**src/rtl/pl_bit_pkg.sv**
```systemverilog
// Shared definitions for the bit-RAM readout path.
// Provides the readout FSM state encoding and the default output word width.
package pl_bit_pkg;

    typedef enum logic [1:0] {
        IDLE  = 2'd0,
        RUN   = 2'd1,
        DRAIN = 2'd2
    } state_e;

    localparam int DEF_WORD_W = 32;

endpackage

```
**src/rtl/bit_word_packer.sv**
```systemverilog
// Serial-bit to word packer with an output holding register.
// Ports:
//   clk_i, rst_i        clock, synchronous active-high reset
//   bit_vld_i/bit_i     one incoming bit per cycle (LSB of the word first)
//   bit_last_i          incoming bit is the final bit of the burst
//   issue_ok_o          a bit issued now can be stored when it arrives
//   m_tdata_o/m_tvalid_o/m_tready_i/m_tlast_o  valid/ready word output
module bit_word_packer
    import pl_bit_pkg::*;
#(
    parameter int WORD_W = DEF_WORD_W
) (
    input  logic              clk_i,
    input  logic              rst_i,
    input  logic              bit_vld_i,
    input  logic              bit_i,
    input  logic              bit_last_i,
    output logic              issue_ok_o,
    output logic [WORD_W-1:0] m_tdata_o,
    output logic              m_tvalid_o,
    input  logic              m_tready_i,
    output logic              m_tlast_o
);

    localparam int CNT_W = $clog2(WORD_W + 1);
    localparam logic [CNT_W-1:0] CNT_FULL = CNT_W'(WORD_W);
    localparam logic [CNT_W-1:0] CNT_LAST = CNT_W'(WORD_W - 1);

    logic [WORD_W-1:0] acc_q, acc_d, out_q, out_d;
    logic [CNT_W-1:0]  cnt_q, cnt_d;
    logic              acc_done_q, acc_done_d, acc_last_q, acc_last_d;
    logic              out_vld_q, out_vld_d, out_last_q, out_last_d;

    logic              out_free, xfer_old, xfer_new, complete;
    logic [WORD_W-1:0] b_acc, n_acc;
    logic [CNT_W-1:0]  b_cnt, n_cnt;

    always_comb begin
        out_free = !out_vld_q || m_tready_i;
        // A completed word parked in the accumulator moves out first.
        xfer_old = acc_done_q && out_free;
        b_acc    = xfer_old ? '0 : acc_q;
        b_cnt    = xfer_old ? '0 : cnt_q;
        n_acc    = b_acc | (WORD_W'(bit_i) << b_cnt);
        n_cnt    = b_cnt + CNT_W'(1);
        complete = (n_cnt == CNT_FULL) || bit_last_i;
        // The completing bit goes straight to the output on the same edge.
        xfer_new = bit_vld_i && complete && !xfer_old && out_free;

        acc_d      = acc_q;
        cnt_d      = cnt_q;
        acc_done_d = acc_done_q;
        acc_last_d = acc_last_q;
        out_d      = out_q;
        out_vld_d  = out_vld_q;
        out_last_d = out_last_q;

        if (xfer_old) begin
            out_d      = acc_q;
            out_last_d = acc_last_q;
            out_vld_d  = 1'b1;
        end else if (xfer_new) begin
            out_d      = n_acc;
            out_last_d = bit_last_i;
            out_vld_d  = 1'b1;
        end else if (m_tready_i) begin
            out_vld_d  = 1'b0;
        end

        if (xfer_new) begin
            acc_d      = '0;
            cnt_d      = '0;
            acc_done_d = 1'b0;
            acc_last_d = 1'b0;
        end else if (bit_vld_i) begin
            acc_d      = n_acc;
            cnt_d      = n_cnt;
            acc_done_d = complete;
            acc_last_d = bit_last_i;
        end else if (xfer_old) begin
            acc_d      = '0;
            cnt_d      = '0;
            acc_done_d = 1'b0;
            acc_last_d = 1'b0;
        end

        // A bit issued now lands one edge after the next; refuse if the
        // accumulator may still hold a complete unsent word by then.
        issue_ok_o = !((acc_done_q && !out_free) ||
                       (bit_vld_i && !acc_done_q && cnt_q == CNT_LAST && !out_free));
    end

    always_ff @(posedge clk_i) begin
        if (rst_i) begin
            acc_q      <= '0;
            cnt_q      <= '0;
            acc_done_q <= 1'b0;
            acc_last_q <= 1'b0;
            out_q      <= '0;
            out_vld_q  <= 1'b0;
            out_last_q <= 1'b0;
        end else begin
            acc_q      <= acc_d;
            cnt_q      <= cnt_d;
            acc_done_q <= acc_done_d;
            acc_last_q <= acc_last_d;
            out_q      <= out_d;
            out_vld_q  <= out_vld_d;
            out_last_q <= out_last_d;
        end
    end

    assign m_tdata_o  = out_q;
    assign m_tvalid_o = out_vld_q;
    assign m_tlast_o  = out_last_q;

endmodule

```
**src/rtl/bit_ram_word_reader.sv**
```systemverilog
// Reads a burst of bits from the 1-bit capture RAM and streams them out
// packed LSB-first into WORD_W-bit words.
// Ports:
//   clk_i, rst_i                 clock, synchronous active-high reset
//   start_i/start_addr_i/nbits_i burst command (sampled in IDLE)
//   busy_o, done_o               burst in progress / one-cycle completion
//   ram_raddr_o, ram_rdata_i     RAM read port, 1-cycle read latency
//   m_tdata_o/m_tvalid_o/m_tready_i/m_tlast_o  word stream
module bit_ram_word_reader
    import pl_bit_pkg::*;
#(
    parameter int DEPTH  = 8192,
    parameter int ADDR_W = $clog2(DEPTH),
    parameter int WORD_W = DEF_WORD_W
) (
    input  logic              clk_i,
    input  logic              rst_i,
    input  logic              start_i,
    input  logic [ADDR_W-1:0] start_addr_i,
    input  logic [ADDR_W:0]   nbits_i,
    output logic              busy_o,
    output logic              done_o,
    output logic [ADDR_W-1:0] ram_raddr_o,
    input  logic              ram_rdata_i,
    output logic [WORD_W-1:0] m_tdata_o,
    output logic              m_tvalid_o,
    input  logic              m_tready_i,
    output logic              m_tlast_o
);

    localparam logic [ADDR_W:0]   DEPTH_C  = (ADDR_W + 1)'(DEPTH);
    localparam logic [ADDR_W:0]   CNT_ONE  = (ADDR_W + 1)'(1);
    localparam logic [ADDR_W-1:0] ADDR_TOP = ADDR_W'(DEPTH - 1);

    state_e            state_q, state_d;
    logic [ADDR_W-1:0] addr_q, addr_d;
    logic [ADDR_W:0]   issued_q, issued_d, total_q, total_d;
    logic              pend_q, pend_d, pend_last_q, pend_last_d;
    logic              done_q, done_d;
    logic [ADDR_W:0]   nbits_sat;
    logic              issue_ok, final_hs;

    assign nbits_sat = (nbits_i > DEPTH_C) ? DEPTH_C : nbits_i;
    assign final_hs  = m_tvalid_o && m_tready_i && m_tlast_o;

    always_comb begin
        state_d     = state_q;
        addr_d      = addr_q;
        issued_d    = issued_q;
        total_d     = total_q;
        pend_d      = 1'b0;
        pend_last_d = 1'b0;
        done_d      = 1'b0;
        case (state_q)
            IDLE: begin
                if (start_i) begin
                    if (nbits_sat == '0) begin
                        done_d = 1'b1;
                    end else begin
                        addr_d   = start_addr_i;
                        issued_d = '0;
                        total_d  = nbits_sat;
                        state_d  = RUN;
                    end
                end
            end
            RUN: begin
                // The read of addr_q is in flight this cycle; data is
                // captured by the packer one edge after pend_q rises.
                if (issue_ok) begin
                    pend_d   = 1'b1;
                    addr_d   = (addr_q == ADDR_TOP) ? '0 : addr_q + ADDR_W'(1);
                    issued_d = issued_q + CNT_ONE;
                    if (issued_q + CNT_ONE == total_q) begin
                        pend_last_d = 1'b1;
                        state_d     = DRAIN;
                    end
                end
            end
            DRAIN: begin
                if (final_hs) begin
                    state_d = IDLE;
                    done_d  = 1'b1;
                end
            end
            default: state_d = IDLE;
        endcase
    end

    always_ff @(posedge clk_i) begin
        if (rst_i) begin
            state_q     <= IDLE;
            addr_q      <= '0;
            issued_q    <= '0;
            total_q     <= '0;
            pend_q      <= 1'b0;
            pend_last_q <= 1'b0;
            done_q      <= 1'b0;
        end else begin
            state_q     <= state_d;
            addr_q      <= addr_d;
            issued_q    <= issued_d;
            total_q     <= total_d;
            pend_q      <= pend_d;
            pend_last_q <= pend_last_d;
            done_q      <= done_d;
        end
    end

    bit_word_packer #(.WORD_W(WORD_W)) u_packer (
        .clk_i      (clk_i),
        .rst_i      (rst_i),
        .bit_vld_i  (pend_q),
        .bit_i      (ram_rdata_i),
        .bit_last_i (pend_last_q),
        .issue_ok_o (issue_ok),
        .m_tdata_o  (m_tdata_o),
        .m_tvalid_o (m_tvalid_o),
        .m_tready_i (m_tready_i),
        .m_tlast_o  (m_tlast_o)
    );

    assign busy_o      = (state_q != IDLE);
    assign done_o      = done_q;
    assign ram_raddr_o = addr_q;

endmodule
```
**config.mk**
```make
export PLATFORM = ihp-sg13g2
export DESIGN_NAME = bit_ram_word_reader
export DESIGN_NICKNAME = d
export VERILOG_FILES = /design/src/rtl/pl_bit_pkg.sv /design/src/rtl/bit_word_packer.sv /design/src/rtl/bit_ram_word_reader.sv
export SDC_FILE = /design/constraint.sdc
export NUM_CORES = 1
export LEC_CHECK = 0
export BUFFER_PORTS_ARGS = -buffer_cell sg13g2_buf_2
export CAP_MARGIN = 20
export CORE_MARGIN = 24
export CORE_UTILIZATION = 45
export DETAILED_ROUTE_END_ITERATION = 12
export PLACE_DENSITY_LB_ADDON = 0.1
export SYNTH_ARGS = -nofsm -noshare
export SYNTH_HDL_FRONTEND = slang
export SYNTH_SLANG_ARGS = --single-unit
```
**constraint.sdc**
```tcl
create_clock -name clk_i -period 1.52 [get_ports clk_i]
set_input_delay 0.076 -clock clk_i [delete_from_list [all_inputs] [get_ports clk_i]]
set_output_delay 0.076 -clock clk_i [all_outputs]
set_load 0.005 [all_outputs]
```
==> load_flow_metrics.sql, run 1 <==
INSERT INTO impl_metrics (metric_group, metric, value, unit) VALUES
('status', 'run_status', 'finished with violations', ''),
('status', 'failing_checks', 'fanout limit', ''),
('route', 'viasPerCell', '5.77', ''),
('clocking', 'worst_skew_pair.late_latency', '0.37', 'ns'),
('route', 'routed-via-count', '6320', ''),
('global_route', 'grt-ovfl-total', '0', ''),
('die', 'floorplan.die_area', '45000', 'um2'),
('route', 'drt-wirelength-per-cell', '24.0', 'um'),
('place', 'placedCellCount', '997', ''),
('pwr', 'switching_share', '0.170', ''),
('layout', 'post_route_cells_drive_above_1_share', '0.175', ''),
('timing', 'hold_viol', '0', ''),
('clocking', 'cts_tree', 'done', ''),
('clocking', 'root_buffer_cell', 'sg13g2_buf_8', ''),
('place', 'numPortBuffers', '80', ''),
('pwr', 'pwr-share-seq', '0.474', ''),
('clocking', 'clock_tree.htree_level_count', '5', ''),
('global_route', 'grt_first_pass_wirelength', '41.1', 'mm'),
('global_route', 'first_global_vias', '6376', ''),
('timing', 'max_fanout_violation_count', '1', ''),
('global_route', 'grt_use_total', '0.0777', ''),
('timing', 'final.setup_skew', '0.00808', 'ns'),
('layout', 'num-fill-cells', '1367', ''),
('timing', 'final_number_of_max_transition_violations', '0', ''),
('clocking', 'clock_tree.buffer_depth', '3', ''),
('setup_path', 'worst_path_largest_cell_delay', '0.39', 'ns'),
('logic_synthesis', 'syn_area', '12100', 'um2'),
('pwr', 'irDropWorstVdd', '0.0514', 'V'),
('pwr', 'power_frac_comb', '0.055', ''),
('layout', 'area.growth.synth_to_final', '31.8', '%'),
('route', 'number_of_optimization_iterations_in_the_first_detailed_route_pass', '4', ''),
('layout', 'instances_no_fill', '1095', ''),
('setup_path', 'worst-endpoint-required', '1.76', 'ns'),
('route', 'drcViolationCount', '0', ''),
('logic_synthesis', 'synth.distinct_cells', '36', ''),
('die', 'ios', '81', ''),
('pwr', 'cell_internal_pwr', '7.71', 'mW'),
('route', 'metal4WireLength', '864', 'um'),
('die', 'dieHeight', '212', 'um'),
('pwr', 'cellPowerDensity', '581', 'nW/um2'),
('place', 'detailedPlacementHpwl', '19.7', 'mm'),
('layout', 'finalCoreUtilization', '0.615', ''),
('run', 'max_cap_viol_count', '0', ''),
('setup_path', 'critPathLaunchType', 'primary input', ''),
('die', 'floorplan.tapcells', '0', ''),
('pwr', 'clock_share_of_power', '0.471', ''),
('setup_path', 'worst_path_bufs_invs', '5', ''),
('setup_path', 'worstPathArrival', '1.76', 'ns'),
('global_route', 'maximum_number_of_pins_on_one_net_before_global_route_repair', '17', ''),
('timing', 'slew-limit-headroom', '0.863', ''),
('die', 'row_count', '42', ''),
('global_route', 'antenna_violations_before_repair', '0', ''),
('die', 'floorplan.die.width', '212', 'um'),
('pwr', 'netSwitchingPower', '1.58', 'mW'),
('timing', 'min_period', '1.52', 'ns'),
('clocking', 'cts_inserted_buffers', '49', ''),
('die', 'effective_utilization_at_floorplan', '0.466', ''),
('route', 'metal2Wirelength', '14.8', 'mm'),
('logic_synthesis', 'synthesis.yosys.warnings', '1', ''),
('route', 'wl_metal3', '10.5', 'mm'),
('die', 'floorplan.core_area', '26000', 'um2'),
('setup_path', 'timing.setup.critical_path_class', 'in -> reg', ''),
('timing', 'report.final.setup_viol', '0', ''),
('route', 'drt_wl_total', '26.2', 'mm'),
('pwr', 'standby_leakage_power', '727', 'nW'),
('timing', 'transition_at_the_pin_with_the_smallest_max_transition_slack', '0.343', 'ns'),
('place', 'place.gp.congestion', '0.546', ''),
('logic_synthesis', 'ys_seq_elements', '120', ''),
('setup_path', 'slowest_stage', 'sg13g2_dlygate4sd3_1', ''),
('route', 'drt_iter0_markers', '388', ''),
('logic_synthesis', 'post_synth_inst_count', '764', '');
## metrics by stage
stage               power (mW)  worst slack, ns  cell area [um2]
floorplan                 4.73            0.184            13000
global placement          4.87           0.0161            13700
detailed placement        4.88          -0.0302            13700
CTS                       9.32          0.00617            15800
global route              9.59          -0.0747            16000
finish                    9.29         0.000145            16000
## cell families (layout without fill, tap and decap cells)
group	count (synthesis)	after routing	share of synthesized area
compound gates	213	213	0.177
xor+xnor	18	18	0.0216
buf+inv	84	296	0.0738
flops	120	120	0.485
mux	1	1	0.00150
other cells	1	120	0.000599
simple gates	327	327	0.241
## per-layer routing
layer / up-vias / part of all wire / track usage
Metal5: - / 0 / 0
Metal3: 138 / 0.40 / 0.113
Metal2: 2900 / 0.56 / 0.206
Metal4: 0 / 0.033 / 0.00224
Metal1: 3282 / - / -
## power groups by stage
stage | clock, mW | combinational [mW] | sequential [mW]
after detailed placement | 0 | 0.444 | 4.44
after CTS | 4.42 | 0.494 | 4.41
after floorplan | 0 | 0.306 | 4.42
after global routing | 4.61 | 0.566 | 4.41
after global placement | 0 | 0.435 | 4.44
final | 4.37 | 0.510 | 4.41
## registers in the layout, indices dropped and copies added, names as in the netlist
register,count
u_packer.m_tvalid_o,1
ram_raddr_o,13
state_q,2
issued_q,14
pend_q,1
total_q,14
u_packer.acc_done_q,1
u_packer.m_tlast_o,1
pend_last_q,1
u_packer.cnt_q,6
u_packer.acc_last_q,1
done_o,1
u_packer.m_tdata_o,32
u_packer.acc_q,32
## worst paths after layout
kind	depth (start not counted)	to	slack [ns]	start
worst max-delay path	10	total_q[10]$_SDFFE_PP0P_	0.0001	nbits_i[8]
worst min-delay path	4	ram_raddr_o[9]$_SDFFE_PP0P_	0.02	start_addr_i[9]
worst max register to register	8	state_q[0]$_SDFFE_PP0P_	0.03	issued_q[1]$_SDFFE_PP0P_
worst min register to register	2	u_packer.m_tdata_o[7]$_SDFFE_PP0P_	0.29	u_packer.m_tdata_o[7]$_SDFFE_PP0P_
## Yosys cell counts
library cell | instances | area share
sg13g2_dfrbpq_1 | 120 | 0.49
sg13g2_a21oi_1 | 102 | 0.076
sg13g2_nor2_1 | 84 | 0.050
sg13g2_nand2_1 | 59 | 0.035
sg13g2_a22oi_1 | 46 | 0.041
sg13g2_o21ai_1 | 39 | 0.029
sg13g2_or2_1 | 39 | 0.029
sg13g2_buf_1 | 33 | 0.020
sg13g2_and2_1 | 25 | 0.019
sg13g2_nor3_1 | 22 | 0.016
sg13g2_inv_1 | 20 | 0.0090
sg13g2_nand3b_1 | 18 | 0.019
sg13g2_nand3_1 | 16 | 0.012
sg13g2_buf_4 | 14 | 0.017
sg13g2_nor2b_1 | 14 | 0.010
sg13g2_xnor2_1 | 13 | 0.016
sg13g2_a21oi_2 | 12 | 0.014
sg13g2_and3_1 | 11 | 0.012
sg13g2_nand2b_1 | 9 | 0.0067
sg13g2_nor4_1 | 9 | 0.0081
sg13g2_a21o_1 | 8 | 0.0084
sg13g2_buf_8 | 8 | 0.016
sg13g2_buf_2 | 7 | 0.0052
sg13g2_nand4_1 | 7 | 0.0063
sg13g2_a221oi_1 | 6 | 0.0072
sg13g2_xor2_1 | 5 | 0.0060
sg13g2_and4_1 | 4 | 0.0048
sg13g2_or3_1 | 3 | 0.0031
sg13g2_buf_16 | 2 | 0.0075
sg13g2_nand2_2 | 2 | 0.0018
sg13g2_nor3_2 | 2 | 0.0027
sg13g2_and4_2 | 1 | 0.0013
sg13g2_mux2_1 | 1 | 0.0015
sg13g2_nor4_2 | 1 | 0.0018
sg13g2_or4_1 | 1 | 0.0012
sg13g2_tiehi | 1 | 0.00060
## final cells by class
| type | instances | area, um2 | share of cell area |
|---|---|---|---|
| timing repair buffer | 219 | 2170 | 0.136 |
| tie | 120 | 871 | 0.0545 |
| sequential | 120 | 5880 | 0.368 |
| clock buffer | 49 | 1500 | 0.0941 |
| inverter | 20 | 111 | 0.00693 |
| clock inverter | 8 | 43.5 | 0.00273 |
| multi-input combinational | 559 | 5400 | 0.338 |
## cell usage in the layout, fill, tap and decap left out, types with 2 or more instances in the layout
cell	instances
sg13g2_a21o_1	7
sg13g2_a21oi_1	102
sg13g2_a21oi_2	12
sg13g2_a221oi_1	6
sg13g2_a22oi_1	46
sg13g2_and2_1	25
sg13g2_and3_1	11
sg13g2_and4_1	4
sg13g2_buf_1	75
sg13g2_buf_16	16
sg13g2_buf_2	104
sg13g2_buf_4	4
sg13g2_buf_8	38
sg13g2_dfrbpq_1	118
sg13g2_dfrbpq_2	2
sg13g2_dlygate4sd3_1	31
sg13g2_inv_1	27
sg13g2_nand2_1	59
sg13g2_nand2_2	2
sg13g2_nand2b_1	9
sg13g2_nand3_1	16
sg13g2_nand3b_1	18
sg13g2_nand4_1	7
sg13g2_nor2_1	82
sg13g2_nor2_2	2
sg13g2_nor2b_1	13
sg13g2_nor3_1	19
sg13g2_nor3_2	5
sg13g2_nor4_1	7
sg13g2_nor4_2	3
sg13g2_o21ai_1	39
sg13g2_or2_1	39
sg13g2_or3_1	3
sg13g2_tiehi	120
sg13g2_xnor2_1	13
sg13g2_xor2_1	5
## tightest hold or removal path: cells and delay by family
family | cells | cell delay, ns
AO/OA/AOI/OAI | 2 | 0.15
buffers and inverters | 1 | 0.06
AND/OR/NAND/NOR | 1 | 0.07
## timing repair
| item | 4_1_cts | 5_1_grt |
|---|---|---|
| setup buffers | 1 | 9 |
| endpoints found under the setup margin | 3 | 86 |
| gates resized for setup | 0 | 21 |
| hold endpoints to repair | 28 | 0 |
| hold buffers | 31 | 0 |
| pin swaps | 1 | 11 |
(Power assumes the default switching activity.)
==> run 2: changes to the inputs <==
--- a/config.mk
+++ b/config.mk
@@ -7,8 +7,7 @@
 export LEC_CHECK = 0
 export BUFFER_PORTS_ARGS = -buffer_cell sg13g2_buf_2
 export CAP_MARGIN = 20
-export CORE_MARGIN = 24
-export CORE_UTILIZATION = 45
+export CORE_UTILIZATION = 25
 export DETAILED_ROUTE_END_ITERATION = 12
 export PLACE_DENSITY_LB_ADDON = 0.1
 export SYNTH_ARGS = -nofsm -noshare
==> run 2 against run 1 <==
  * The flow still finishes with violations (fanout limit)
  * Die area grew 45%
  * Sequential cell count is the same
  * Wire length grew 4.8%
  * Clock power grew 0.9%
  * Non-clock buffer count grew 6
  * Critical path depth shrank 3
  * Critical path type is now reg -> reg
  * Critical endpoint is now state_q[1]$_SDFFE_PP0P_
  * Highest routed layer unchanged
==> load_flow_metrics.sql, run 2 (synthesis gave the netlist of run 1 again) <==
INSERT INTO impl_metrics (metric_group, metric, value, unit) VALUES
('status', 'run_status', 'finished with violations', ''),
('status', 'failing_checks', 'fanout limit', ''),
('die', 'floorplan.tapcells', '0', ''),
('pwr', 'irDropWorstVdd', '0.00547', 'V'),
('route', 'wl_metal3', '12.7', 'mm'),
('setup_path', 'worst-endpoint-required', '1.76', 'ns'),
('die', 'floorplan.die_area', '65100', 'um2'),
('setup_path', 'critPathLaunchType', 'register', ''),
('timing', 'max_clock_freq', '703', 'MHz'),
('global_route', 'maximum_number_of_pins_on_one_net_before_global_route_repair', '17', ''),
('global_route', 'grt-ovfl-total', '0', ''),
('die', 'floorplan.die.width', '255', 'um'),
('clocking', 'root_buffer_cell', 'sg13g2_buf_8', ''),
('global_route', 'first_global_vias', '6552', ''),
('place', 'detailedPlacementHpwl', '21.0', 'mm'),
('layout', 'instances_no_fill', '1101', ''),
('place', 'place.gp.congestion', '0.473', ''),
('clocking', 'cts_inserted_buffers', '49', ''),
('pwr', 'standby_leakage_power', '2030', 'nW'),
('setup_path', 'worstPathArrival', '1.66', 'ns'),
('die', 'ios', '81', ''),
('layout', 'antenna_cells_inserted', '0', ''),
('timing', 'fin_crit_sh', '0.935', ''),
('clocking', 'clock_tree.buffer_depth', '3', ''),
('setup_path', 'ff2ff_setup_slack', '0.1', 'ns'),
('route', 'viasPerCell', '5.56', ''),
('timing', 'max_fanout_violation_count', '1', ''),
('global_route', 'grt_use_total', '0.0566', ''),
('worst_hold_path', 'timing.hold.worst_path_depth', '4', ''),
('timing', 'setup_repair_after_global_routing_missed_its_margin', 'true', ''),
('clocking', 'clock_tree.htree_level_count', '5', ''),
('timing', 'hold_viol', '0', ''),
('clocking', 'cts.sink_count', '120', ''),
('die', 'row_count', '57', ''),
('setup_path', 'timing.setup.critical_path_class', 'reg -> reg', ''),
('timing', 'final_number_of_max_transition_violations', '0', ''),
('route', 'number_of_optimization_iterations_in_the_first_detailed_route_pass', '4', ''),
('route', 'routed-via-count', '6117', ''),
('route', 'final_antenna_net_count', '0', ''),
('setup_path', 'ff2ff_path_depth', '7', ''),
('layout', 'finalNetCount', '1127', ''),
('global_route', 'antenna_violations_before_repair', '0', ''),
('timing', 'transition_at_the_pin_with_the_smallest_max_transition_slack', '0.428', 'ns'),
('place', 'placedCellCount', '1011', ''),
('route', 'drt_wl_total', '27.5', 'mm'),
('setup_path', 'crit_start', 'issued_q[6]$_SDFFE_PP0P_', ''),
('pwr', 'cellPowerDensity', '584', 'nW/um2'),
('timing', 'fin_tns_setup', '0', 'ns'),
('run', 'max_cap_viol_count', '0', ''),
('route', 'metal4WireLength', '183', 'um'),
('die', 'effective_utilization_at_floorplan', '0.256', ''),
('layout', 'mostFrequentLayoutCells', '120 x sg13g2_tiehi, 118 x sg13g2_dfrbpq_1, 102 x sg13g2_a21oi_1, 102 x sg13g2_buf_2', ''),
('setup_path', 'timing.critical_path.fanout_max', '6', ''),
('die', 'dieHeight', '255', 'um'),
('layout', 'area.growth.synth_to_final', '31.9', '%'),
('worst_hold_path', 'holdCritPathClass', 'in -> reg', ''),
('route', 'metal2Wirelength', '14.7', 'mm'),
('timing', 'slew-limit-headroom', '0.829', ''),
('route', 'top_layer_used', 'Metal4', ''),
('timing', 'final.hold.worst_slack', '0.0525', 'ns'),
('timing', 'final.setup_skew', '0.00496', 'ns'),
('global_route', 'grt_first_pass_wirelength', '42.8', 'mm'),
('setup_path', 'cp-end-kind', 'register', ''),
('route', 'drt_iter0_markers', '244', ''),
('setup_path', 'regToRegEndpoint', 'state_q[1]$_SDFFE_PP0P_', ''),
('clocking', 'worst_skew_pair.late_latency', '0.37', 'ns'),
('setup_path', 'timing.critical_path.to', 'state_q[1]$_SDFFE_PP0P_', ''),
('layout', 'post_route_cells_drive_above_1_share', '0.174', ''),
('clocking', 'cts_tree', 'done', ''),
('timing', 'report.final.setup_viol', '0', ''),
('setup_path', 'worst_r2r_startpoint', 'issued_q[6]$_SDFFE_PP0P_', ''),
('die', 'floorplan.core_area', '47400', 'um2'),
('route', 'drt-wirelength-per-cell', '25.0', 'um'),
('place', 'numPortBuffers', '80', ''),
('route', 'drcViolationCount', '0', ''),
('clocking', 'clkTransAtPathRegs', '0.02', 'ns'),
('layout', 'final_common_cell', 'sg13g2_tiehi', ''),
('timing', 'min_period', '1.42', 'ns');
==> run 2: cell count changes in the layout (fill, tap and decap cells not counted), moves of 2 or more <==
cell	previous run	this run
sg13g2_and4_1	4	2
sg13g2_buf_2	104	102
sg13g2_buf_1	75	84
sg13g2_nor2_1	82	84
sg13g2_buf_4	4	6
sg13g2_dlygate4sd3_1	31	28
sg13g2_nor3_1	19	21
sg13g2_nor2_2	2	0
sg13g2_and4_2	1	3
sg13g2_nor3_2	5	3
==> run 2: power breakdown <==
group	internal, mW	switching, mW	total (mW)
combinational	0.236	0.295	0.531
sequential	4.36	0.0381	4.40
clock	3.13	1.27	4.41
total	7.73	1.61	9.34
==> run 2: repair_timing <==
item	in CTS	in global routing
resized for setup	1	18
endpoints found under the hold margin	28	0
setup buffers	1	4
endpoints found under the setup margin	1	77
pin swaps	2	7
hold buffers	28	0
==> run 2: per-layer routing <==
metal,vias up,GRT usage
Metal4,0,0
Metal3,67,0.0966
Metal2,2755,0.133
Metal1,3295,-
Metal5,-,0
==> run 2: worst max-delay path: stages (launching register included) <==
cell             delay (ns)
sg13g2_dfrbpq_2        0.21
sg13g2_nand4_1         0.12
sg13g2_buf_2           0.14
sg13g2_or3_1           0.16
sg13g2_a221oi_1        0.14
sg13g2_and4_2          0.24
sg13g2_nand3_1         0.17
sg13g2_o21ai_1         0.12
==> run 2: area by class of cell <==
cell class	count	area, um2
Tie cell	120	871
Clock inverter	8	43.5
Sequential cell	120	5880
Inverter	20	109
Fill cell	3205	31400
Multi-Input combinational cell	559	5380
Clock buffer	49	1500
Timing Repair Buffer	225	2200
==> run 2: worst min-delay path by stage <==
stage / from / endpoint / slack (ns)
3_3_place_gp: nbits_i[9] / total_q[9]$_SDFFE_PP0P_ / 0.28
6_report: m_tready_i / done_o$_SDFF_PP0_ / 0.05
3_5_place_dp: nbits_i[4] / total_q[4]$_SDFFE_PP0P_ / 0.28
4_1_cts: m_tready_i / done_o$_SDFF_PP0_ / 0.01
5_1_grt: m_tready_i / done_o$_SDFF_PP0_ / 0.03
2_1_floorplan: nbits_i[0] / total_q[0]$_SDFFE_PP0P_ / 0.19
==> run 2: stage by stage <==
stage | cell area (um2) | total power [mW] | setup WS (ns) | utilization
2_1_floorplan | 13000 | 4.73 | 0.184 | -
3_3_place_gp | 13900 | 4.92 | -0.0347 | 0.293
3_5_place_dp | 13900 | 4.92 | -0.00568 | 0.293
4_1_cts | 15900 | 9.43 | 0.0187 | 0.335
5_1_grt | 16000 | 9.67 | -0.0175 | 0.338
6_report | 16000 | 9.34 | 0.0982 | 0.338
